## src/rtl/tim_ctrl_pkg.sv

```systemverilog
// Shared definitions for the TIM controller: register map, CTRL layout and FSM states.
package tim_ctrl_pkg;

    localparam int unsigned ADDR_CTRL = 32'h00;
    localparam int unsigned ADDR_PSC  = 32'h04;
    localparam int unsigned ADDR_ARR  = 32'h08;
    localparam int unsigned ADDR_CNT  = 32'h0C;
    localparam int unsigned ADDR_SR   = 32'h10;
    localparam int unsigned ADDR_EGR  = 32'h14;

    localparam int CTRL_CEN  = 0;
    localparam int CTRL_OPM  = 1;
    localparam int CTRL_ARPE = 2;
    localparam int CTRL_UIE  = 3;

    // Field order mirrors the CTRL bit positions, so the struct casts directly to/from the bus word.
    typedef struct packed {
        logic uie;
        logic arpe;
        logic opm;
        logic cen;
    } ctrl_t;

    typedef enum logic [1:0] {
        IDLE,
        ARM,
        RUN
    } tim_state_t;

endpackage

```

## src/rtl/tim_ctrl_regs.sv

```systemverilog
// Bus side of tim_ctrl: access handshake, address decode, CTRL fields,
// PSC/ARR preload and active copies, and the read-data mux.
module tim_ctrl_regs
    import tim_ctrl_pkg::*;
#(
    parameter int ADDR_W = 5,
    parameter int DATA_W = 32,
    parameter int TIM_W  = 16
) (
    input  logic              clk,
    input  logic              reset,
    input  logic              bus_req,
    input  logic              bus_we,
    input  logic [ADDR_W-1:0] bus_addr,
    input  logic [DATA_W-1:0] bus_wdata,
    output logic [DATA_W-1:0] bus_rdata,
    output logic              bus_ready,
    input  logic [TIM_W-1:0]  tim_cnt,
    input  logic              uif,
    input  logic              load_active,
    input  logic              cen_clr,
    output logic              wr_ctrl,
    output logic              wr_cen,
    output logic              sr_clr,
    output logic              ug_wr,
    output ctrl_t             ctrl,
    output logic [TIM_W-1:0]  psc_act,
    output logic [TIM_W-1:0]  arr_act
);

    logic              ready_q, ready_d;
    logic              we_q, we_d;
    logic [ADDR_W-1:0] addr_q, addr_d;
    logic [TIM_W-1:0]  wdata_q, wdata_d;
    logic [DATA_W-1:0] rdata_q, rdata_d;
    ctrl_t             ctrl_q, ctrl_d;
    logic [TIM_W-1:0]  psc_sh_q, psc_sh_d, arr_sh_q, arr_sh_d;
    logic [TIM_W-1:0]  psc_act_q, psc_act_d, arr_act_q, arr_act_d;
    logic              wr_en, wr_psc, wr_arr;
    logic              unused_wdata_hi;

    // Writes commit on the edge closing the bus_ready cycle, from the request captured at acceptance.
    assign wr_en   = ready_q & we_q;
    assign wr_ctrl = wr_en & (addr_q == ADDR_W'(ADDR_CTRL));
    assign wr_psc  = wr_en & (addr_q == ADDR_W'(ADDR_PSC));
    assign wr_arr  = wr_en & (addr_q == ADDR_W'(ADDR_ARR));
    assign sr_clr  = wr_en & (addr_q == ADDR_W'(ADDR_SR))  & wdata_q[0];
    assign ug_wr   = wr_en & (addr_q == ADDR_W'(ADDR_EGR)) & wdata_q[0];
    assign wr_cen  = wdata_q[CTRL_CEN];
    assign unused_wdata_hi = ^bus_wdata[DATA_W-1:TIM_W];

    always_comb begin
        // NOTE: every signal gets a default before any branch so no path can infer a latch.
        ready_d = bus_req & ~ready_q;
        we_d    = we_q;
        addr_d  = addr_q;
        wdata_d = wdata_q;
        rdata_d = '0;
        if (ready_d) begin
            we_d    = bus_we;
            addr_d  = bus_addr;
            wdata_d = bus_wdata[TIM_W-1:0];
            if (!bus_we) begin
                case (bus_addr)
                    ADDR_W'(ADDR_CTRL): rdata_d = DATA_W'(ctrl_q);
                    ADDR_W'(ADDR_PSC):  rdata_d = DATA_W'(psc_sh_q);
                    ADDR_W'(ADDR_ARR):  rdata_d = DATA_W'(arr_sh_q);
                    ADDR_W'(ADDR_CNT):  rdata_d = DATA_W'(tim_cnt);
                    ADDR_W'(ADDR_SR):   rdata_d = DATA_W'(uif);
                    default:            rdata_d = '0;
                endcase
            end
        end

        ctrl_d = ctrl_q;
        if (wr_ctrl) ctrl_d = ctrl_t'(wdata_q[$bits(ctrl_t)-1:0]);
        if (cen_clr) ctrl_d.cen = 1'b0;

        // Shadow is resolved first so a same-cycle reload picks up the value being written.
        psc_sh_d  = wr_psc ? wdata_q : psc_sh_q;
        arr_sh_d  = wr_arr ? wdata_q : arr_sh_q;
        psc_act_d = (load_active || (wr_psc && !ctrl_q.arpe)) ? psc_sh_d : psc_act_q;
        arr_act_d = (load_active || (wr_arr && !ctrl_q.arpe)) ? arr_sh_d : arr_act_q;
    end

    always_ff @(posedge clk) begin
        if (reset) begin
            ready_q   <= 1'b0;
            we_q      <= 1'b0;
            addr_q    <= '0;
            wdata_q   <= '0;
            rdata_q   <= '0;
            ctrl_q    <= '0;
            psc_sh_q  <= '0;
            arr_sh_q  <= '0;
            psc_act_q <= '0;
            arr_act_q <= '0;
        end else begin
            // NOTE: non-blocking updates so every flop samples pre-edge values together.
            ready_q   <= ready_d;
            we_q      <= we_d;
            addr_q    <= addr_d;
            wdata_q   <= wdata_d;
            rdata_q   <= rdata_d;
            ctrl_q    <= ctrl_d;
            psc_sh_q  <= psc_sh_d;
            arr_sh_q  <= arr_sh_d;
            psc_act_q <= psc_act_d;
            arr_act_q <= arr_act_d;
        end
    end

    assign bus_ready = ready_q;
    assign bus_rdata = rdata_q;
    assign ctrl      = ctrl_q;
    assign psc_act   = psc_act_q;
    assign arr_act   = arr_act_q;

endmodule

```

## src/rtl/tim_ctrl.sv

```systemverilog
// TIM timer controller top: sequencing FSM, sticky overflow flag and interrupt,
// around the memory-mapped register block.
module tim_ctrl
    import tim_ctrl_pkg::*;
#(
    parameter int ADDR_W = 5,
    parameter int DATA_W = 32,
    parameter int TIM_W  = 16
) (
    input  logic              clk,
    input  logic              reset,
    input  logic              bus_req,
    input  logic              bus_we,
    input  logic [ADDR_W-1:0] bus_addr,
    input  logic [DATA_W-1:0] bus_wdata,
    output logic [DATA_W-1:0] bus_rdata,
    output logic              bus_ready,
    output logic              tim_en,
    output logic              tim_load,
    output logic [TIM_W-1:0]  tim_psc,
    output logic [TIM_W-1:0]  tim_arr,
    input  logic [TIM_W-1:0]  tim_cnt,
    input  logic              tim_done,
    output logic              irq
);

    tim_state_t state_q, state_d;
    logic       uif_q, uif_d, irq_q, irq_d, ug_q, ug_d;
    logic       wr_ctrl, wr_cen, sr_clr, ug_wr;
    ctrl_t      ctrl;
    logic       in_run, cen_rise, opm_stop, load_active;

    tim_ctrl_regs #(
        .ADDR_W (ADDR_W),
        .DATA_W (DATA_W),
        .TIM_W  (TIM_W)
    ) u_regs (
        .clk         (clk),
        .reset       (reset),
        .bus_req     (bus_req),
        .bus_we      (bus_we),
        .bus_addr    (bus_addr),
        .bus_wdata   (bus_wdata),
        .bus_rdata   (bus_rdata),
        .bus_ready   (bus_ready),
        .tim_cnt     (tim_cnt),
        .uif         (uif_q),
        .load_active (load_active),
        .cen_clr     (opm_stop),
        .wr_ctrl     (wr_ctrl),
        .wr_cen      (wr_cen),
        .sr_clr      (sr_clr),
        .ug_wr       (ug_wr),
        .ctrl        (ctrl),
        .psc_act     (tim_psc),
        .arr_act     (tim_arr)
    );

    always_comb begin
        in_run      = (state_q == RUN);
        cen_rise    = wr_ctrl & wr_cen & ~ctrl.cen;
        opm_stop    = in_run & tim_done & ctrl.opm;
        ug_d        = ug_wr & (state_q != ARM);
        load_active = cen_rise | ug_d | (in_run & tim_done);

        state_d = state_q;
        case (state_q)
            IDLE:    if (cen_rise) state_d = ARM;
            ARM:     state_d = RUN;
            // Hardware one-pulse stop wins over any CTRL write landing on the same edge.
            RUN:     if (opm_stop || (wr_ctrl && !wr_cen)) state_d = IDLE;
            default: state_d = IDLE;
        endcase

        // Overflow set takes priority over a coincident write-1-to-clear.
        uif_d = uif_q;
        if (sr_clr) uif_d = 1'b0;
        if (in_run && tim_done) uif_d = 1'b1;

        irq_d = uif_q & ctrl.uie;
    end

    always_ff @(posedge clk) begin
        if (reset) begin
            state_q <= IDLE;
            uif_q   <= 1'b0;
            irq_q   <= 1'b0;
            ug_q    <= 1'b0;
        end else begin
            state_q <= state_d;
            uif_q   <= uif_d;
            irq_q   <= irq_d;
            ug_q    <= ug_d;
        end
    end

    assign tim_en   = (state_q == RUN);
    assign tim_load = (state_q == ARM) | ug_q;
    assign irq      = irq_q;

endmodule

```

## config.mk

```make
export PLATFORM = ihp-sg13g2
export DESIGN_NAME = tim_ctrl
export DESIGN_NICKNAME = d
export VERILOG_FILES = /design/src/rtl/tim_ctrl_pkg.sv /design/src/rtl/tim_ctrl_regs.sv /design/src/rtl/tim_ctrl.sv
export SDC_FILE = /design/constraint.sdc
export NUM_CORES = 1
export LEC_CHECK = 0
export BUFFER_PORTS_ARGS = -buffer_cell sg13g2_buf_1
export CORE_AREA = 18 18 205 208
export CTS_BUF_LIST = sg13g2_buf_4 sg13g2_buf_8 sg13g2_buf_16
export CTS_CLUSTER_SIZE = 4
export DETAILED_ROUTE_END_ITERATION = 8
export DIE_AREA = 0 0 223 226
export PLACE_DENSITY_LB_ADDON = 0.08
export SYNTH_ARGS = -nofsm -noshare
export SYNTH_HDL_FRONTEND = slang
export SYNTH_SLANG_ARGS = --single-unit
```

## constraint.sdc

```tcl
create_clock -name clk -period 1.1 [get_ports clk]
set_input_delay 0.11 -clock clk [delete_from_list [all_inputs] [get_ports clk]]
set_output_delay 0.11 -clock clk [all_outputs]
set_load 0.01 [all_outputs]
```

## ihp-sg13g2_excerpts/config.mk

```make
# From ihp-sg13g2/config.mk (excerpt)
# The design's config.mk overrides what is set with ?=.
export DONT_USE_CELLS += \
sg13g2_lgcp_1 \
sg13g2_sighold \
sg13g2_slgcp_1 \
sg13g2_dfrbp_2
export CORE_MARGIN ?= 17.5
export PLACE_DENSITY ?= 0.65
export MIN_ROUTING_LAYER    ?= Metal2
export MAX_ROUTING_LAYER    ?= Metal5
```

## ihp-sg13g2_excerpts/tech.lef

```lef
# From ihp-sg13g2/lef/sg13g2_tech.lef (excerpt)
LAYER Metal2
  TYPE ROUTING ;
  DIRECTION VERTICAL ;
  PITCH 0.48 ;
  WIDTH 0.20 ;
END Metal2
LAYER Metal3
  TYPE ROUTING ;
  DIRECTION HORIZONTAL ;
  PITCH 0.42 ;
  WIDTH 0.20 ;
END Metal3
LAYER Metal4
  TYPE ROUTING ;
  DIRECTION VERTICAL ;
  PITCH 0.48 ;
  WIDTH 0.20 ;
END Metal4
LAYER Metal5
  TYPE ROUTING ;
  DIRECTION HORIZONTAL ;
  PITCH 0.42 ;
  WIDTH 0.20 ;
END Metal5
# From ihp-sg13g2/lef/sg13g2_stdcell.lef (excerpt)
SITE CoreSite
  CLASS CORE ;
  SIZE 0.48 BY 3.78 ;
END CoreSite
```

## ihp-sg13g2_excerpts/setRC.tcl

```tcl
# From ihp-sg13g2/setRC.tcl (excerpt)
# kohm/um and pF/um, for estimates until the routed wires are extracted.
set_layer_rc -layer Metal2 -resistance 2.53519E-03 -capacitance 1.69121E-04
set_layer_rc -layer Metal3 -resistance 1.54329E-03 -capacitance 1.82832E-04
set_layer_rc -layer Metal4 -resistance 6.31424E-04 -capacitance 1.66454E-04
set_layer_rc -layer Metal5 -resistance 6.84051E-04 -capacitance 8.57431E-05
set_wire_rc -signal -resistance 2.07259E-03 -capacitance 1.73072E-04
set_wire_rc -clock -resistance 2.48603E-03 -capacitance 1.44812E-04
```

## ihp-sg13g2_excerpts/cells.lib

```liberty
/* An excerpt, not the whole library; the values are those that the flow read. It holds, for a
   selection of cell families, the type with the most instances after synthesis of run 1. Some cells
   of the worst setup path after synthesis of run 1 are included. Some of that path's arcs have
   their delay table, with only the index points near the path's slews and loads. Everything else is
   left out. */
/* ihp-sg13g2/lib/sg13g2_stdcell_typ_1p20V_25C.lib */
library (sg13g2_stdcell_typ_1p20V_25C) {
  delay_model : table_lookup;
  capacitive_load_unit (1,pf);
  leakage_power_unit : "1pW";
  time_unit : "1ns";
  voltage_unit : "1V";
  nom_temperature : 25;
  nom_voltage : 1.2;
  operating_conditions (sg13g2_stdcell_typ_1p20V_25C) {
    process : 1;
    temperature : 25;
    voltage : 1.2;
  }
  lu_table_template (TIMING_DELAY_7x7ds1) {
    variable_1 : input_net_transition;
    variable_2 : total_output_net_capacitance;
  }
  cell (sg13g2_and2_1) {
    area : 9.072;
    pin (X) {
      direction : "output";
      function : "(A*B)";
      timing () {
        related_pin : "B";
        timing_sense : positive_unate;
        timing_type : combinational;
        cell_fall (TIMING_DELAY_7x7ds1) {
          index_1 ("0.0186, 0.0966");
          index_2 ("0.001, 0.0234, 0.039");
          values ( \
            "0.0614448, 0.117965, 0.153018", \
            "0.0973659, 0.155017, 0.190214" \
          );
        }
      }
    }
    pin (A) {
      direction : "input";
      capacitance : 0.00254256;
    }
    pin (B) {
      direction : "input";
      capacitance : 0.00253612;
    }
  }
  cell (sg13g2_buf_8) {
    area : 23.5872;
    pin (X) {
      direction : "output";
      function : "A";
      timing () {
        related_pin : "A";
        timing_sense : positive_unate;
        timing_type : combinational;
        cell_rise (TIMING_DELAY_7x7ds1) {
          index_1 ("0.0186, 0.0966");
          index_2 ("0.001, 0.1872, 0.312");
          values ( \
            "0.0558704, 0.128711, 0.172578", \
            "0.0936785, 0.167695, 0.211413" \
          );
        }
      }
    }
    pin (A) {
      direction : "input";
      capacitance : 0.00856578;
    }
  }
  cell (sg13g2_dfrbpq_1) {
    area : 48.9888;
    cell_leakage_power : 510.516;
    pin (Q) {
      direction : "output";
      function : "IQ";
      timing () {
        related_pin : "CLK";
        timing_sense : non_unate;
        timing_type : rising_edge;
        cell_rise (TIMING_DELAY_7x7ds1) {
          index_1 ("0.0186, 0.0966");
          index_2 ("0.001, 0.0234, 0.039");
          values ( \
            "0.156312, 0.221556, 0.264872", \
            "0.193883, 0.259702, 0.303134" \
          );
        }
      }
    }
    pin (CLK) {
      direction : "input";
      capacitance : 0.00276968;
    }
    pin (D) {
      direction : "input";
      capacitance : 0.00141962;
    }
    pin (RESET_B) {
      direction : "input";
      capacitance : 0.00508666;
    }
    ff (IQ,IQN) {
      clear : "RESET_B'";
      clocked_on : "CLK";
      next_state : "D";
    }
  }
  cell (sg13g2_mux2_1) {
    area : 18.144;
    cell_leakage_power : 246.339;
    pin (X) {
      direction : "output";
      function : "(!S*A0)+(S*A1)";
    }
    pin (A0) {
      direction : "input";
      capacitance : 0.00278055;
    }
    pin (A1) {
      direction : "input";
      capacitance : 0.00288461;
    }
    pin (S) {
      direction : "input";
      capacitance : 0.00505031;
    }
  }
  cell (sg13g2_nand2_1) {
    area : 7.2576;
    cell_leakage_power : 81.2456;
    pin (Y) {
      direction : "output";
      function : "!(A*B)";
    }
    pin (A) {
      direction : "input";
      capacitance : 0.00288593;
    }
    pin (B) {
      direction : "input";
      capacitance : 0.00297812;
    }
  }
  cell (sg13g2_nor2b_1) {
    area : 9.072;
    cell_leakage_power : 130.258;
    pin (Y) {
      direction : "output";
      function : "!(A+!B_N)";
    }
    pin (A) {
      direction : "input";
      capacitance : 0.00292348;
    }
    pin (B_N) {
      direction : "input";
      capacitance : 0.00226593;
    }
  }
  cell (sg13g2_or2_1) {
    area : 9.072;
    pin (X) {
      direction : "output";
      function : "(A+B)";
      timing () {
        related_pin : "A";
        timing_sense : positive_unate;
        timing_type : combinational;
        cell_rise (TIMING_DELAY_7x7ds1) {
          index_1 ("0.0186, 0.0966");
          index_2 ("0.001, 0.0234, 0.039");
          values ( \
            "0.0563667, 0.122341, 0.165774", \
            "0.0935304, 0.160028, 0.203514" \
          );
        }
      }
    }
    pin (A) {
      direction : "input";
      capacitance : 0.00246875;
    }
    pin (B) {
      direction : "input";
      capacitance : 0.00229712;
    }
  }
}
```

* Word-level counts from Yosys, hierarchy flattened
Cells that the tools add are included.
** Word-level totals
- Register bits :: 128
- Input bits :: 58
- Output and inout port bits :: 68
- Word-level logic and storage cells :: 75
** Operators by class
- Equality and inequality tests :: 13
- Mux-type cells :: 8
- Bitwise operators :: 21
- Reductions and logical operators :: 16
** Operator list (count)
- 16-bit case mux with 5 select lines :: 1
- 16-bit 2-to-1 mux :: 2
- 1-bit bitwise AND :: 15
- 5-bit by 4-bit equality test with 1-bit output, second input constant :: 3
- 5-bit equality test, second input constant :: 3
- 5-bit by 3-bit equality test with 1-bit output, second input constant :: 2
- 5-bit zero test :: 2
- 2-bit case mux with 3 select lines :: 1
- 1-bit logical AND :: 4
- 2-bit 2-to-1 mux :: 2
- 2-bit by 1-bit inequality test with 1-bit output, second input constant :: 2
- 1-bit logical OR :: 3
- 1-bit NOT :: 3
- 1-bit bitwise OR :: 3
- 3-bit OR reduction :: 1
- 2-bit by 1-bit equality test with 1-bit output, second input constant :: 1
- 2-bit equality test, second input constant :: 1
- 1-bit zero test :: 2
- 2-bit zero test :: 1
- 1-bit 2-to-1 mux :: 2
- 2-bit inequality test, second input constant :: 1
- 2-bit AND reduction :: 1
- 2-bit nonzero test :: 1
- 2-bit OR reduction :: 1

* Logic depth before layout (Yosys ltp)
Gate-level depths: netlist of run 1.
- Word-level depth :: 7
- Mapped depth :: 8
- Depth with buffers taken out :: 5

* By module
From an unflattened synthesis of run 1, not the netlist that was laid out.
** Second synthesis, totals
- Cell total of the unflattened synthesis :: 570
- Area, all modules :: 10196.4 um^2
** By module, submodules not included
- tim_ctrl_regs :: instances 1, cells each 543, area an instance 9750.1 um^2, seq. area each 5241.8 um^2
- tim_ctrl :: instances 1, cells each 27, area an instance 446.3 um^2, seq. area each 244.9 um^2

* Worst setup path after synthesis of run 1
Ideal clock, no wire load.
- Kind :: register -> register
- Start :: register u_regs.addr_q[0]
- End :: register u_regs.arr_act_q[10] (netlist: u_regs.arr_act[10])
- Setup time :: 122 ps
- Data arrival time :: 1017 ps
- Data required time :: 978 ps
- Setup slack :: -39 ps
- Cell stages (with the launch flop) :: 9
- Buffers on the path :: 3
- Period minus slack after synthesis :: 1139 ps
- Cells stage by stage :: dfrbpq_1 or2_1 buf_2 nor3_1 and2_1 nor4_1 buf_4 buf_8 mux2_1
** On the way
- Cells in the longest elaborated chain, start to end :: 7
- Elaborated cells between the ends (all ways) :: 15
- Those cells by class :: 2 x eq/ne; 1 x mux; 9 x bitwise; 3 x reduce/logical
** Ends and longest elaborated chain
- from (decl) :: RTL line tim_ctrl_regs.sv:33 : logic [ADDR_W-1:0] addr_q, addr_d;
- from (signal assigned) :: RTL line tim_ctrl_regs.sv:102 : addr_q <= addr_d;
- 5-bit equality test / 5-bit zero test (equally long branches) :: RTL line tim_ctrl_regs.sv:48, tim_ctrl_regs.sv:44
- 1-bit bitwise AND (on tied branches) :: RTL line tim_ctrl_regs.sv:48, tim_ctrl_regs.sv:44
- 1-bit bitwise AND (on tied branches) :: RTL line tim_ctrl_regs.sv:48, tim_ctrl.sv:61
- 1-bit bitwise AND (on tied branches) :: RTL line tim_ctrl.sv:63, tim_ctrl.sv:61
- 1-bit bitwise OR (2 in series) :: RTL line tim_ctrl.sv:64 : load_active = cen_rise | ug_d | (in_run & tim_done);
- 1-bit logical OR :: RTL line tim_ctrl_regs.sv:83 : arr_act_d = (load_active || (wr_arr && !ctrl_q.arpe)) ? arr_sh_d : arr_act_q;
- to (signal assigned) :: RTL line tim_ctrl_regs.sv:109 : arr_act_q <= arr_act_d;
- to (decl) :: RTL line tim_ctrl_regs.sv:38 : logic [TIM_W-1:0] psc_act_q, psc_act_d, arr_act_q, arr_act_d;
Parallel ways exist; a longest one is shown, timed or not.
A chain may end at the register's enable or synchronous reset.

* Cells and area after synthesis of run 1, for the excerpt's cell types
** Cells by type
- dfrbpq_1 :: count 112, area 5486.7 um^2
- nand2_1 :: count 83, area 602.4 um^2
- mux2_1 :: count 44, area 798.3 um^2
- nor2b_1 :: count 40, area 362.9 um^2
- buf_8 :: count 9, area 212.3 um^2
- and2_1 :: count 3, area 27.2 um^2
- or2_1 :: count 3, area 27.2 um^2
- other types (21) :: count 205, area 2084.3 um^2
- all cells :: count 499, area 9601.4 um^2

* Slew, load and delay along the worst setup path after synthesis of run 1
Ideal clock, no wire load.
** Start of the path
- Kind :: register -> register
- Launch clock arrival :: 0.0000 ns
** Arc by arc
- dfrbpq_1 :: pins CLK to Q, transitions rise to rise, slew at the input 0.0000 ns, fanout 3, output load 0.0080 pF, cell delay 0.1677 ns
- or2_1 :: pins A to X, transitions rise to rise, slew at the input 0.0440 ns, fanout 1, output load 0.0027 pF, cell delay 0.0734 ns
- buf_2 :: pins A to X, transitions rise to rise, slew at the input 0.0229 ns, fanout 5, output load 0.0204 pF, cell delay 0.0878 ns
- nor3_1 :: pins A to Y, transitions rise to fall, slew at the input 0.0527 ns, fanout 1, output load 0.0025 pF, cell delay 0.0453 ns
- and2_1 :: pins B to X, transitions fall to fall, slew at the input 0.0301 ns, fanout 3, output load 0.0083 pF, cell delay 0.0852 ns
- nor4_1 :: pins A to Y, transitions fall to rise, slew at the input 0.0371 ns, fanout 1, output load 0.0039 pF, cell delay 0.1559 ns
- buf_4 :: pins A to X, transitions rise to rise, slew at the input 0.1291 ns, fanout 7, output load 0.0393 pF, cell delay 0.1571 ns
- buf_8 :: pins A to X, transitions rise to rise, slew at the input 0.0591 ns, fanout 10, output load 0.0510 pF, cell delay 0.0952 ns
- mux2_1 :: pins S to X, transitions rise to fall, slew at the input 0.0401 ns, fanout 1, output load 0.0014 pF, cell delay 0.1491 ns
** At the end point
- Data arrival time :: 1.0166 ns
- Data required time :: 0.9780 ns
- Setup slack :: -0.0386 ns

==> impl_results.html, run 1 <==
<table>
<tr><th>Metric</th><th>Value</th></tr>
<tr><th colspan="2">Placement</th></tr>
<tr><td>Placer congestion estimate</td><td>0.487</td></tr>
<tr><td>Half-perimeter wire length of the detailed placement result</td><td>17500 um</td></tr>
<tr><td>Input/output buffers</td><td>93</td></tr>
<tr><td>Placement-stage cell area</td><td>11600 sq um</td></tr>
<tr><th colspan="2">Power</th></tr>
<tr><td>Static Leak</td><td>1440 nW</td></tr>
<tr><td>Total net switching power</td><td>0.00152 W</td></tr>
<tr><td>Comb power frac</td><td>0.047</td></tr>
<tr><td>Relative contribution of the clock network to total power</td><td>0.364</td></tr>
<tr><td>Worst IR drop on VDD</td><td>8.04 mV</td></tr>
<tr><td>Net switching fraction of the power</td><td>0.160</td></tr>
<tr><td>Internal power summed over all cells</td><td>0.00798 W</td></tr>
<tr><td>Portion of total power attributed to sequential cells</td><td>0.589</td></tr>
<tr><td>Pwr/cell area</td><td>715 nW/um^2</td></tr>
<tr><th colspan="2">Drt</th></tr>
<tr><td>Metal2 Wirelength</td><td>13500 um</td></tr>
<tr><td>Final WL</td><td>22100 um</td></tr>
<tr><td>Average detailed-routed wire length per instance</td><td>26.7 um</td></tr>
<tr><td>Iter 0 DRT Violations</td><td>149</td></tr>
<tr><td>Number of antenna-violating nets in the routed design</td><td>0</td></tr>
<tr><td>Overall via count from detail_route</td><td>4066</td></tr>
<tr><td>Drt via density</td><td>4.90</td></tr>
<tr><td>Number of iterations in the first detailed-routing pass</td><td>4</td></tr>
<tr><td>Post-detailed-route DRC marker count</td><td>0</td></tr>
<tr><td>Total Metal4 wirelength after detailed routing</td><td>47 um</td></tr>
<tr><td>Wire length on Metal3</td><td>8630 um</td></tr>
<tr><th colspan="2">GRT</th></tr>
<tr><td>Global routing usage summed across all routing layers</td><td>0.0592</td></tr>
<tr><td>Wire length of the first global-routing pass</td><td>33000 um</td></tr>
<tr><td>Vias in the first global route</td><td>4459</td></tr>
<tr><td>Antenna violations before repair</td><td>0</td></tr>
<tr><td>Maximum number of pins on one net before global-route repair</td><td>17</td></tr>
<tr><td>Remaining Overflow, GRT</td><td>0</td></tr>
<tr><th colspan="2">Final layout</th></tr>
<tr><td>Area added between synthesis and finish</td><td>38.5%</td></tr>
<tr><td>Antenna Diode Count</td><td>0</td></tr>
<tr><td>Fraction of the core area covered by cells at the end of the flow</td><td>0.377</td></tr>
<tr><td>Number of fillers in the final layout</td><td>2273</td></tr>
<tr><td>Fin nets</td><td>875</td></tr>
<tr><td>Ratio of cells with drive above 1 in the final layout</td><td>0.166</td></tr>
<tr><td>Post-route cell area</td><td>13300 sq um</td></tr>
<tr><th colspan="2">Critical path</th></tr>
<tr><td>Required arrival time at the worst endpoint</td><td>1.27 ns</td></tr>
<tr><td>Length in cells of the worst reg-to-reg path</td><td>14</td></tr>
<tr><td>Critical path, cell by cell</td><td>buf_1, buf_1, buf_1, buf_1, buf_1, buf_1, buf_1, buf_1, buf_1, buf_1, buf_1, buf_1, nand2_2, a21oi_2</td></tr>
<tr><td>Category of the critical setup timing path</td><td>reg2reg</td></tr>
<tr><td>Highest cell delay on the worst timing path</td><td>0.18 ns</td></tr>
<tr><td>Setup slack on the worst flop-to-flop path</td><td>-0.19 ns</td></tr>
<tr><td>Max Fanout on Critical Path</td><td>2</td></tr>
<tr><td>Cell type of the slowest stage on the worst timing path</td><td>dfrbpq_1</td></tr>
<tr><td>Arrival time reported for the critical path endpoint</td><td>1.47 ns</td></tr>
<tr><td>Critical register-to-register path endpoint</td><td>u_regs.we_q</td></tr>
<tr><td>Crit. End Element</td><td>flop</td></tr>
<tr><td>Origin of the critical flop-to-flop path</td><td>u_regs.we_q</td></tr>
<tr><td>Cell repeated most along the worst path</td><td>buf_1</td></tr>
<tr><td>CP Buf/Inv Count</td><td>12</td></tr>
<tr><td>Family with the most delay on the worst path</td><td>buffers and inverters</td></tr>
<tr><td>Launching element type of the critical path</td><td>flop</td></tr>
<tr><th colspan="2">Logic synthesis</th></tr>
<tr><td>Sequential cell area fraction in the yosys report</td><td>0.571</td></tr>
<tr><td>Count of state elements after synthesis</td><td>112</td></tr>
<tr><td>Most used flip-flop cell after synthesis</td><td>dfrbpq_1</td></tr>
<tr><td>Synthesized cell area</td><td>9600 sq um</td></tr>
<tr><td>Number of cells produced by synthesis</td><td>499</td></tr>
<tr><td>Portion of synthesized cell area occupied by the leading cell type</td><td>0.571</td></tr>
<tr><td>Most common library cells after synthesis</td><td>dfrbpq_1, nand2_1, mux2_1</td></tr>
<tr><td>Library cell occupying the most area in the post-synthesis netlist</td><td>dfrbpq_1</td></tr>
<tr><td>Number of distinct library cells after synthesis</td><td>28</td></tr>
<tr><td>Most repeated cell in the gate-level netlist after synthesis</td><td>dfrbpq_1</td></tr>
<tr><td>Warnings from Yosys</td><td>1</td></tr>
<tr><td>Post-synthesis area per instance</td><td>19.2 sq um</td></tr>
<tr><td>Main area contributors after synthesis</td><td>dfrbpq_1, mux2_1, nand2_1</td></tr>
<tr><th colspan="2">Timing</th></tr>
<tr><td>Worst Skew</td><td>0.00519 ns</td></tr>
<tr><td>Number of max-slew violations in the final report</td><td>0</td></tr>
<tr><td>Rel. slew slack</td><td>0.917</td></tr>
<tr><td>Final period utilization</td><td>1.18</td></tr>
<tr><td>Hold WS</td><td>-0.00254 ns</td></tr>
<tr><td>Total negative setup slack</td><td>-2.02 ns</td></tr>
<tr><td>Unrepaired setup endpoints after global routing</td><td>yes</td></tr>
<tr><td>F_max</td><td>773 MHz</td></tr>
<tr><td>Number of max-fanout violations in the final report</td><td>1</td></tr>
<tr><td>Endpoints failing setup</td><td>37</td></tr>
<tr><td>Shortest clock period the worst path allows after layout</td><td>1.29 ns</td></tr>
<tr><td>Final worst-path setup slack</td><td>-0.193 ns</td></tr>
<tr><td>Number of failing hold endpoints at the final stage</td><td>1</td></tr>
<tr><td>Transition time at the pin with the least slew margin</td><td>0.208 ns</td></tr>
<tr><th colspan="2">Clock network</th></tr>
<tr><td>Number of clock buffers inserted by TritonCTS</td><td>17</td></tr>
<tr><td>Num Clock Sinks</td><td>112</td></tr>
<tr><td>Buffer cell driving the clock tree root</td><td>buf_8</td></tr>
<tr><td>TritonCTS clock tree</td><td>done</td></tr>
<tr><td>Clock latency on the worst-skew pair</td><td>0.30 ns</td></tr>
<tr><td>Clock-pin slew reported for the worst setup and hold paths after clock tree synthesis</td><td>0.03 ns</td></tr>
<tr><td>H-tree levels</td><td>4</td></tr>
<tr><td>Max clock buf depth</td><td>2</td></tr>
<tr><th colspan="2">Outcome</th></tr>
<tr><td>Outcome</td><td>finished with violations</td></tr>
<tr><td>Failing checks</td><td>negative hold slack, max-fanout violations, negative setup slack</td></tr>
<tr><th colspan="2">Die</th></tr>
<tr><td>Core box area</td><td>35300 sq um</td></tr>
<tr><td>Vertical extent of the die</td><td>226 um</td></tr>
<tr><td>Die area</td><td>50400 sq um</td></tr>
<tr><td>Die width</td><td>223 um</td></tr>
<tr><td>Top-level I/O count</td><td>126</td></tr>
<tr><td>Number of tap cells inserted</td><td>0</td></tr>
<tr><td>Starting density of the core</td><td>0.272</td></tr>
<tr><td>Site row count</td><td>50</td></tr>
<tr><th colspan="2">Worst hold path</th></tr>
<tr><td>WHS Endpoint</td><td>u_regs.wdata_q[15]</td></tr>
<tr><td>Type of the most critical hold path</td><td>in2reg</td></tr>
<tr><td>Cell depth of the worst min-delay path</td><td>3</td></tr>
<tr><td>Source of the worst hold timing path</td><td>bus_wdata[15]</td></tr>
<tr><th colspan="2">Job</th></tr>
<tr><td>Max-capacitance violation count</td><td>0</td></tr>
</table>
-- flip-flops by register name (all words and copies together), names as in the netlist --
name,count
uif_q,1
u_regs.ctrl,4
state_q,2
u_regs.wdata_q,16
u_regs.bus_rdata,16
u_regs.we_q,1
ug_q,1
u_regs.psc_act,16
u_regs.arr_sh_q,16
u_regs.psc_sh_q,16
irq,1
u_regs.bus_ready,1
u_regs.arr_act,16
u_regs.addr_q,5
-- cell families after synthesis --
logic type / synth area share
muxes: 0.0951
and+or+nand+nor: 0.174
DFF: 0.571
other: 0.00151
buffers and inverters: 0.0610
AOI/OAI and AO/OA: 0.0973
-- how the worst max path moves through the flow --
stage	from	to	slack [ns]	depth (start not counted)
6_report	u_regs.we_q	u_regs.we_q	-0.19	14
5_1_grt	u_regs.we_q	u_regs.we_q	-0.29	14
4_1_cts	u_regs.addr_q[4]	u_regs.arr_act[12]	-0.09	8
3_5_place_dp	u_regs.addr_q[4]	u_regs.psc_act[8]	-0.10	8
3_3_place_gp	u_regs.addr_q[4]	u_regs.arr_act[11]	-0.10	8
2_1_floorplan	u_regs.addr_q[1]	u_regs.psc_act[15]	-0.003	8
-- metal layers --
metal   track usage  vias to the layer above  share of wire
Metal4            0                        0         0.0021
Metal3       0.0871                       15           0.39
Metal2        0.156                     1784           0.61
Metal5            0                        -              0
Metal1            -                     2267              -
-- cell type report --
class	instances	area [sq um]	area share
Clock buffer	17	749	0.0564
Clock inverter	15	81.6	0.00614
Inverter	2	10.9	0.000819
Multi-Input combinational cell	328	3680	0.277
Sequential cell	112	5490	0.413
Tie cell	128	929	0.0699
Timing Repair Buffer	228	2350	0.177
-- placed cells by master, fill, tap and decap left out, drive strengths merged --
cell type    instances
a22oi               12
nand3b               2
dfrbpq             112
dlygate4sd3         15
nor3                 4
nand4                1
mux4                 3
nand2b              40
buf                230
tielo               16
a21oi               60
nand2               83
inv                 17
o21ai                8
tiehi              112
nand3                1
nor2b               40
nor4                 6
mux2                44
and2                 3
a221oi               2
or4                  1
nor2                15
or2                  3
-- tightest hold or removal path, stage by stage --
cell and delay (ns):
buf_1 0.05, nand2_1 0.04, a21oi_1 0.05
-- power groups by stage --
| stage | logic [W] | clock network, W | registers [W] |
|---|---|---|---|
| floorplan | 0.000236 | 0 | 0.00564 |
| global placement | 0.000363 | 0 | 0.00565 |
| detailed placement | 0.000363 | 0 | 0.00565 |
| CTS | 0.000401 | 0.00356 | 0.00560 |
| global route | 0.000499 | 0.00373 | 0.00560 |
| finish | 0.000444 | 0.00346 | 0.00560 |
-- through the flow --
step	cells	total power, W	setup WS, ns
floorplan	625	0.00587	-0.00267
global placement	750	0.00601	-0.103
detailed placement	750	0.00601	-0.100
CTS	812	0.00956	-0.0908
global route	830	0.00983	-0.293
finish	830	0.00951	-0.193
-- what timing repair did --
| item | CTS | global route |
|---|---|---|
| hold buffers | 15 | 0 |
| hold endpoints to repair | 15 | 0 |
| endpoints found under the setup margin | 36 | 84 |
| gates resized for setup | 10 | 50 |
| setup buffers | 15 | 25 |
| pin swaps | 10 | 27 |
Note: power is estimated with default switching activity, not from simulation.
==> run 2, diff against run 1 <==
--- a/config.mk
+++ b/config.mk
@@ -6,11 +6,11 @@
 export NUM_CORES = 1
 export LEC_CHECK = 0
 export BUFFER_PORTS_ARGS = -buffer_cell sg13g2_buf_1
-export CORE_AREA = 18 18 205 208
+export CORE_AREA = 18 18 150 284
 export CTS_BUF_LIST = sg13g2_buf_4 sg13g2_buf_8 sg13g2_buf_16
 export CTS_CLUSTER_SIZE = 4
 export DETAILED_ROUTE_END_ITERATION = 8
-export DIE_AREA = 0 0 223 226
+export DIE_AREA = 0 0 168 302
 export PLACE_DENSITY_LB_ADDON = 0.08
 export SYNTH_ARGS = -nofsm -noshare
 export SYNTH_HDL_FRONTEND = slang
==> impl_results.html, run 2 (same netlist as run 1, synthesis figures left out) <==
<table>
<tr><th>Metric</th><th>Value</th></tr>
<tr><th colspan="2">Drt</th></tr>
<tr><td>Number of iterations in the first detailed-routing pass</td><td>4 (unchanged)</td></tr>
<tr><td>Metal2 Wirelength</td><td>9380 um (-30%)</td></tr>
<tr><td>Iter 0 DRT Violations</td><td>91 (-39%)</td></tr>
<tr><td>Final WL</td><td>19500 um (-12%)</td></tr>
<tr><td>Average detailed-routed wire length per instance</td><td>23.9 um (-10%)</td></tr>
<tr><td>Post-detailed-route DRC marker count</td><td>0 (unchanged)</td></tr>
<tr><td>Total Metal4 wirelength after detailed routing</td><td>2 um (-96%)</td></tr>
<tr><td>Number of antenna-violating nets in the routed design</td><td>0 (unchanged)</td></tr>
<tr><td>Drt via density</td><td>4.80 (-2.0%)</td></tr>
<tr><td>Overall via count from detail_route</td><td>3923 (-3.5%)</td></tr>
<tr><td>Wire length on Metal3</td><td>10100 um (+17%)</td></tr>
<tr><th colspan="2">Critical path</th></tr>
<tr><td>Category of the critical setup timing path</td><td>reg2reg</td></tr>
<tr><td>CP Buf/Inv Count</td><td>4 (-8)</td></tr>
<tr><td>Highest cell delay on the worst timing path</td><td>0.19 ns (about the same)</td></tr>
<tr><td>Cell type of the slowest stage on the worst timing path</td><td>dfrbpq_2</td></tr>
<tr><td>Crit. End Element</td><td>flop</td></tr>
<tr><td>Critical path, cell by cell</td><td>nand3b_1, buf_8, buf_8, nor3_2, buf_8, buf_8, nand2b_1, a21oi_2, mux2_1</td></tr>
<tr><td>Launching element type of the critical path</td><td>flop</td></tr>
<tr><td>Required arrival time at the worst endpoint</td><td>1.29 ns (+0.02 ns)</td></tr>
<tr><td>Max Fanout on Critical Path</td><td>8 (+6)</td></tr>
<tr><td>Cell repeated most along the worst path</td><td>buf_8</td></tr>
<tr><td>Family with the most delay on the worst path</td><td>buffers and inverters</td></tr>
<tr><td>Arrival time reported for the critical path endpoint</td><td>1.42 ns (-0.05 ns)</td></tr>
<tr><th colspan="2">Timing</th></tr>
<tr><td>Number of max-slew violations in the final report</td><td>0 (unchanged)</td></tr>
<tr><td>Endpoints failing setup</td><td>55 (+49%)</td></tr>
<tr><td>Total negative setup slack</td><td>-4.44 ns (-2.41 ns)</td></tr>
<tr><td>Number of failing hold endpoints at the final stage</td><td>0 (-1)</td></tr>
<tr><td>Number of max-fanout violations in the final report</td><td>1 (unchanged)</td></tr>
<tr><td>F_max</td><td>811 MHz (+4.9%)</td></tr>
<tr><td>Shortest clock period the worst path allows after layout</td><td>1.23 ns (-0.0604 ns)</td></tr>
<tr><td>Final worst-path setup slack</td><td>-0.132 ns (+0.0604 ns)</td></tr>
<tr><td>Rel. slew slack</td><td>0.915 (-0.00165)</td></tr>
<tr><td>Final period utilization</td><td>1.12 (-0.0549)</td></tr>
<tr><td>Transition time at the pin with the least slew margin</td><td>0.212 ns (+0.00415 ns)</td></tr>
<tr><td>Unrepaired setup endpoints after global routing</td><td>yes</td></tr>
<tr><td>Worst Skew</td><td>0.00897 ns (+0.00378 ns)</td></tr>
<tr><th colspan="2">GRT</th></tr>
<tr><td>Global routing usage summed across all routing layers</td><td>0.0541 (-0.00502)</td></tr>
<tr><td>Vias in the first global route</td><td>4410 (-1.1%)</td></tr>
<tr><td>Maximum number of pins on one net before global-route repair</td><td>17 (unchanged)</td></tr>
<tr><td>Antenna violations before repair</td><td>0 (unchanged)</td></tr>
<tr><td>Wire length of the first global-routing pass</td><td>29700 um (-10%)</td></tr>
<tr><td>Remaining Overflow, GRT</td><td>0 (unchanged)</td></tr>
<tr><th colspan="2">Outcome</th></tr>
<tr><td>Outcome</td><td>finished with violations</td></tr>
<tr><td>Failing checks</td><td>max-fanout violations, negative setup slack</td></tr>
<tr><th colspan="2">Final layout</th></tr>
<tr><td>Most common cell after layout, fill and taps aside</td><td>buf_1</td></tr>
<tr><td>Multi-input logic area</td><td>3650 sq um (-0.89%)</td></tr>
<tr><td>Sequential standard cell area</td><td>5490 sq um (about the same)</td></tr>
<tr><td>Ratio of cells with drive above 1 in the final layout</td><td>0.153 (-0.0133)</td></tr>
<tr><td>Antenna Diode Count</td><td>0 (unchanged)</td></tr>
<tr><td>Fin nets</td><td>862 (-1.5%)</td></tr>
<tr><td>Number of fillers in the final layout</td><td>2268 (-0.22%)</td></tr>
<tr><td>Commonest cells after routing, fill and taps aside</td><td>buf_1, tiehi, dfrbpq_1</td></tr>
<tr><td>Area added between synthesis and finish</td><td>36.2%</td></tr>
<tr><th colspan="2">Power</th></tr>
<tr><td>Net switching fraction of the power</td><td>0.160 (-0.000656)</td></tr>
<tr><td>Worst IR drop on VDD</td><td>14.3 mV (+78%)</td></tr>
<tr><td>Total Power Consumption</td><td>0.00948 W (-0.29%)</td></tr>
<tr><td>Portion of total power attributed to sequential cells</td><td>0.591 (+0.002)</td></tr>
<tr><td>Internal power summed over all cells</td><td>0.00796 W (-0.21%)</td></tr>
<tr><td>Total net switching power</td><td>0.00151 W (-0.70%)</td></tr>
<tr><td>Relative contribution of the clock network to total power</td><td>0.368 (+0.004)</td></tr>
<tr><td>Comb power frac</td><td>0.042 (-0.005)</td></tr>
<tr><td>Static Leak</td><td>1410 nW (-1.8%)</td></tr>
<tr><td>Pwr/cell area</td><td>725 nW/um^2 (+1.3%)</td></tr>
<tr><th colspan="2">Die</th></tr>
<tr><td>Vertical extent of the die</td><td>302 um (+34%)</td></tr>
<tr><td>Die area</td><td>50700 sq um (+0.67%)</td></tr>
<tr><td>Starting density of the core</td><td>0.276 (+0.00383)</td></tr>
<tr><td>Top-level I/O count</td><td>126 (unchanged)</td></tr>
<tr><td>Core box area</td><td>34800 sq um (-1.4%)</td></tr>
<tr><td>Site row count</td><td>70 (+40%)</td></tr>
<tr><td>Die width</td><td>168 um (-25%)</td></tr>
<tr><td>Number of tap cells inserted</td><td>0 (unchanged)</td></tr>
<tr><th colspan="2">Clock network</th></tr>
<tr><td>Num Clock Sinks</td><td>112 (unchanged)</td></tr>
<tr><td>Max clock buf depth</td><td>2 (unchanged)</td></tr>
<tr><td>H-tree levels</td><td>4 (unchanged)</td></tr>
<tr><td>Clock-pin slew reported for the worst setup and hold paths after clock tree synthesis</td><td>0.03 ns (about the same)</td></tr>
<tr><td>Number of clock buffers inserted by TritonCTS</td><td>17 (unchanged)</td></tr>
<tr><td>TritonCTS clock tree</td><td>done</td></tr>
<tr><td>Buffer cell driving the clock tree root</td><td>buf_8</td></tr>
<tr><td>Clock latency on the worst-skew pair</td><td>0.31 ns (about the same)</td></tr>
<tr><th colspan="2">Placement</th></tr>
<tr><td>Half-perimeter wire length of the detailed placement result</td><td>15500 um (-11%)</td></tr>
<tr><td>Placer congestion estimate</td><td>0.487 (about the same)</td></tr>
<tr><td>Setup Slack @ Placement</td><td>-0.335 ns (-0.235 ns)</td></tr>
<tr><td>Input/output buffers</td><td>93 (unchanged)</td></tr>
<tr><th colspan="2">Worst hold path</th></tr>
<tr><td>Type of the most critical hold path</td><td>in2reg</td></tr>
<tr><th colspan="2">Job</th></tr>
<tr><td>Max-capacitance violation count</td><td>0 (unchanged)</td></tr>
</table>
## run 2: path summary, 6_finish.rpt
| check | startpoint | to | slack [ns] | depth (start not counted) |
|---|---|---|---|---|
| max | u_regs.addr_q[4] | u_regs.psc_act[9] | -0.13 | 9 |
| min | bus_addr[1] | u_regs.addr_q[1] | 0.02 | 3 |
| max reg2reg | u_regs.addr_q[4] | u_regs.psc_act[9] | -0.13 | 9 |
| min reg2reg | u_regs.ctrl[3] | irq | 0.31 | 2 |
## run 2: power groups by stage
| stage | clock network [W] | registers [W] | logic, W |
|---|---|---|---|
| 2_1_floorplan | 0 | 0.00564 | 0.000236 |
| 3_3_place_gp | 0 | 0.00565 | 0.000351 |
| 3_5_place_dp | 0 | 0.00565 | 0.000349 |
| 4_1_cts | 0.00359 | 0.00560 | 0.000392 |
| 5_1_grt | 0.00375 | 0.00560 | 0.000448 |
| 6_report | 0.00348 | 0.00560 | 0.000397 |
## run 2: metrics by stage
| step | util | instance area, sq um | std cells | hold slack [ns] |
|---|---|---|---|---|
| 2_1_floorplan | - | 10600 | 625 | 0.216 |
| 3_3_place_gp | 0.332 | 11500 | 755 | 0.279 |
| 3_5_place_dp | 0.332 | 11500 | 755 | 0.280 |
| 4_1_cts | 0.372 | 12900 | 812 | 0.00561 |
| 5_1_grt | 0.376 | 13100 | 817 | 0.00597 |
| 6_report | 0.376 | 13100 | 817 | 0.0167 |
## run 2: final cells by class
| class | instances | share of cell area |
|---|---|---|
| repair buffers | 215 | 0.166 |
| multi-input cells | 328 | 0.279 |
| clock inverters | 15 | 0.00624 |
| inverters | 2 | 0.000832 |
| tie cells | 128 | 0.0710 |
| flip-flops and latches | 112 | 0.420 |
| clock buffers | 17 | 0.0573 |
## run 2: per-layer routing
layer / part of all wire / track usage
Metal4: 0.00010 / 0
Metal2: 0.48 / 0.119
Metal3: 0.52 / 0.0996
Metal5: 0 / 0
## run 2: repair_timing
| action | CTS | global route |
|---|---|---|
| hold buffers | 18 | 0 |
| pin swaps | 21 | 12 |
| cloned | 0 | 0 |
| hold endpoints to repair | 18 | 0 |
| resized for setup | 34 | 17 |
| setup endpoints to repair | 57 | 87 |
| setup buffers | 7 | 5 |
## run 2: worst reg2reg max path: cells and delay by family, from the launching register on
kind / cells / stage delay, ns
simple gates: 3 / 0.35
buf+inv: 4 / 0.42
compound gates: 1 / 0.07
flops: 1 / 0.19
mux: 1 / 0.12
==> run 3, diff against run 2 <==
==> constraint.sdc (replaced) <==
create_clock -name clk -period 1.1 [get_ports clk]
set_input_delay 0.165 -clock clk [delete_from_list [all_inputs] [get_ports clk]]
set_output_delay 0.165 -clock clk [all_outputs]
set_load 0.01 [all_outputs]
==> impl_results.html, run 3 (same netlist as run 1, synthesis figures left out) <==
<table>
<tr><th>Metric</th><th>Value</th></tr>
<tr><th colspan="2">Outcome</th></tr>
<tr><td>Outcome</td><td>finished with violations</td></tr>
<tr><td>Failing checks</td><td>max-fanout violations, negative setup slack</td></tr>
<tr><th colspan="2">Power</th></tr>
<tr><td>Pwr/cell area</td><td>718 nW/um^2 (-0.93%)</td></tr>
<tr><td>Net switching fraction of the power</td><td>0.160 (+0.000778)</td></tr>
<tr><td>Total net switching power</td><td>0.00152 W (+0.41%)</td></tr>
<tr><td>Total Power Consumption</td><td>0.00947 W (about the same)</td></tr>
<tr><td>Worst IR drop on VDD</td><td>17.4 mV (+22%)</td></tr>
<tr><td>Internal power summed over all cells</td><td>0.00795 W (-0.17%)</td></tr>
<tr><td>Comb power frac</td><td>0.041 (about the same)</td></tr>
<tr><td>Static Leak</td><td>1420 nW (+0.14%)</td></tr>
<tr><td>Portion of total power attributed to sequential cells</td><td>0.591 (about the same)</td></tr>
<tr><td>Relative contribution of the clock network to total power</td><td>0.368 (about the same)</td></tr>
<tr><th colspan="2">Final layout</th></tr>
<tr><td>Ratio of cells with drive above 1 in the final layout</td><td>0.169 (+0.0155)</td></tr>
<tr><td>Post-route insts no fill</td><td>813 (-0.49%)</td></tr>
<tr><td>Fin nets</td><td>858 (-0.46%)</td></tr>
<tr><td>Antenna Diode Count</td><td>0 (unchanged)</td></tr>
<tr><td>Commonest cells after routing, fill and taps aside</td><td>buf_1, tiehi, dfrbpq_1</td></tr>
<tr><td>Most common cell after layout, fill and taps aside</td><td>buf_1</td></tr>
<tr><td>Area added between synthesis and finish</td><td>37.4%</td></tr>
<tr><th colspan="2">Die</th></tr>
<tr><td>Number of tap cells inserted</td><td>0 (unchanged)</td></tr>
<tr><td>Top-level I/O count</td><td>126 (unchanged)</td></tr>
<tr><td>Die area</td><td>50700 sq um (unchanged)</td></tr>
<tr><td>Vertical extent of the die</td><td>302 um (unchanged)</td></tr>
<tr><td>Site row count</td><td>70 (unchanged)</td></tr>
<tr><td>Core box area</td><td>34800 sq um (unchanged)</td></tr>
<tr><td>Die width</td><td>168 um (unchanged)</td></tr>
<tr><td>Starting density of the core</td><td>0.276 (unchanged)</td></tr>
<tr><th colspan="2">Timing</th></tr>
<tr><td>Number of failing hold endpoints at the final stage</td><td>0 (unchanged)</td></tr>
<tr><td>Final period utilization</td><td>1.11 (-0.00957)</td></tr>
<tr><td>Unrepaired setup endpoints after global routing</td><td>yes</td></tr>
<tr><td>Hold WS</td><td>0.0302 ns (+0.0136 ns)</td></tr>
<tr><td>Number of max-fanout violations in the final report</td><td>1 (unchanged)</td></tr>
<tr><td>Transition time at the pin with the least slew margin</td><td>0.276 ns (+0.0645 ns)</td></tr>
<tr><td>Shortest clock period the worst path allows after layout</td><td>1.22 ns (-0.0105 ns)</td></tr>
<tr><td>Rel. slew slack</td><td>0.890 (-0.0257)</td></tr>
<tr><td>Number of max-slew violations in the final report</td><td>0 (unchanged)</td></tr>
<tr><td>F_max</td><td>818 MHz (+0.86%)</td></tr>
<tr><td>Endpoints failing setup</td><td>47 (-15%)</td></tr>
<tr><td>Worst Skew</td><td>0.00374 ns (-0.00523 ns)</td></tr>
<tr><td>Final worst-path setup slack</td><td>-0.122 ns (+0.0105 ns)</td></tr>
<tr><th colspan="2">Clock network</th></tr>
<tr><td>Buffer cell driving the clock tree root</td><td>buf_8</td></tr>
<tr><td>H-tree levels</td><td>4 (unchanged)</td></tr>
<tr><td>Num Clock Sinks</td><td>112 (unchanged)</td></tr>
<tr><td>TritonCTS clock tree</td><td>done</td></tr>
<tr><td>Clock latency on the worst-skew pair</td><td>0.30 ns (about the same)</td></tr>
<tr><td>Clock-pin slew reported for the worst setup and hold paths after clock tree synthesis</td><td>0.03 ns (about the same)</td></tr>
<tr><td>Number of clock buffers inserted by TritonCTS</td><td>17 (unchanged)</td></tr>
<tr><td>Count of hold buffers inserted by post-cts repair</td><td>0 (-18)</td></tr>
<tr><td>Max clock buf depth</td><td>2 (unchanged)</td></tr>
<tr><th colspan="2">Drt</th></tr>
<tr><td>Post-detailed-route DRC marker count</td><td>0 (unchanged)</td></tr>
<tr><td>Number of iterations in the first detailed-routing pass</td><td>4 (unchanged)</td></tr>
<tr><td>Iter 0 DRT Violations</td><td>131 (+44%)</td></tr>
<tr><td>Final WL</td><td>19900 um (+1.8%)</td></tr>
<tr><td>Average detailed-routed wire length per instance</td><td>24.5 um (+2.4%)</td></tr>
<tr><td>Number of antenna-violating nets in the routed design</td><td>0 (unchanged)</td></tr>
<tr><td>Drt via density</td><td>4.90 (+2.1%)</td></tr>
<tr><td>Overall via count from detail_route</td><td>3987 (+1.6%)</td></tr>
<tr><th colspan="2">Worst hold path</th></tr>
<tr><td>Type of the most critical hold path</td><td>in2reg</td></tr>
<tr><td>Cell depth of the worst min-delay path</td><td>3 (unchanged)</td></tr>
<tr><th colspan="2">Critical path</th></tr>
<tr><td>Length in cells of the worst reg-to-reg path</td><td>9 (unchanged)</td></tr>
<tr><td>Crit. End Element</td><td>flop</td></tr>
<tr><td>Category of the critical setup timing path</td><td>reg2reg</td></tr>
<tr><td>Launching element type of the critical path</td><td>flop</td></tr>
<tr><td>Required arrival time at the worst endpoint</td><td>1.29 ns (about the same)</td></tr>
<tr><td>Arrival time reported for the critical path endpoint</td><td>1.41 ns (about the same)</td></tr>
<tr><td>Max Fanout on Critical Path</td><td>8 (unchanged)</td></tr>
<tr><th colspan="2">GRT</th></tr>
<tr><td>Antenna violations before repair</td><td>0 (unchanged)</td></tr>
<tr><td>Maximum number of pins on one net before global-route repair</td><td>17 (unchanged)</td></tr>
<tr><td>Remaining Overflow, GRT</td><td>0 (unchanged)</td></tr>
<tr><td>Global routing usage summed across all routing layers</td><td>0.0554 (+0.00123)</td></tr>
<tr><td>Most utilized layer in the global route result</td><td>Metal2</td></tr>
<tr><td>Vias in the first global route</td><td>4468 (+1.3%)</td></tr>
<tr><td>GR Metal2 Demand/Resource</td><td>0.123 (+0.00427)</td></tr>
<tr><td>Metal4 Usage GRT</td><td>0 (unchanged)</td></tr>
<tr><td>Metal3 Usage GRT</td><td>0.101 (+0.00109)</td></tr>
<tr><td>Wire length of the first global-routing pass</td><td>30300 um (+1.8%)</td></tr>
<tr><th colspan="2">Job</th></tr>
<tr><td>Max-capacitance violation count</td><td>0 (unchanged)</td></tr>
<tr><th colspan="2">Placement</th></tr>
<tr><td>Placed cell count</td><td>756 (+0.13%)</td></tr>
<tr><td>Input/output buffers</td><td>93 (unchanged)</td></tr>
<tr><td>Setup Slack @ Placement</td><td>-0.352 ns (-0.0165 ns)</td></tr>
<tr><td>Half-perimeter wire length of the detailed placement result</td><td>15700 um (+1.3%)</td></tr>
<tr><td>Placer congestion estimate</td><td>0.486 (-0.14%)</td></tr>
</table>
## run 3: cell types whose count changed in the layout (fill, tap and decap cells not counted), moves of 2 or more
cell / delta
buf_1: +3
buf_16: +9
buf_2: +8
buf_4: -3
buf_8: -3
dlygate4sd3_1: -18
nor4_1: -2
nor4_2: +2
## run 3: worst paths after layout
kind	end	from	slack, ns
worst max-delay path	u_regs.arr_act[12]	u_regs.addr_q[4]	-0.12
worst min-delay path	u_regs.wdata_q[12]	bus_wdata[12]	0.03
worst max register to register	u_regs.arr_act[12]	u_regs.addr_q[4]	-0.12
worst min register to register	irq	u_regs.ctrl[3]	0.30
## run 3: critical path, cell delays in order (launching register included)
cell	delay [ns]
dfrbpq_2	0.18
nand3b_1	0.13
buf_2	0.11
buf_1	0.07
nor3_2	0.12
buf_8	0.13
buf_2	0.09
nand2b_1	0.09
a21oi_2	0.06
mux2_1	0.12
## run 3: metrics by stage
stage	utilization	instance area, sq um	TNS (ns)
finish	0.379	13200	-3.10
global route	0.379	13200	-8.09
CTS	0.373	13000	-3.23
detailed placement	0.334	11600	-10.70
floorplan	-	10600	-0.0257
global placement	0.334	11600	-8.28
## run 3: cell type report
cell class	count	area (sq um)
fill	2250	21600
sequential	112	5490
multi-input combinational	328	3670
timing repair buffer	211	2260
tie	128	929
clock buffer	17	749
clock inverter	15	81.6
inverter	2	10.9
## run 3: power groups by stage
stage               registers, W  logic (W)  clock network [W]
floorplan                0.00564   0.000236                  0
global placement         0.00565   0.000362                  0
detailed placement       0.00565   0.000360                  0
CTS                      0.00560   0.000377            0.00359
global route             0.00560   0.000438            0.00375
finish                   0.00560   0.000387            0.00349
## run 3: what timing repair did
item                       CTS  global route
setup endpoints to repair   68            94
resized for setup           46            22
gates cloned                 0             0
pin swaps                   26            13
setup buffers               25             5
## run 3: per-layer routing
layer / wire length [um] / vias to the layer above
Metal1: - / 2240
Metal2: 9600 / 1739
Metal4: 21 / 0
Metal5: 0 / -
Metal3: 10300 / 8
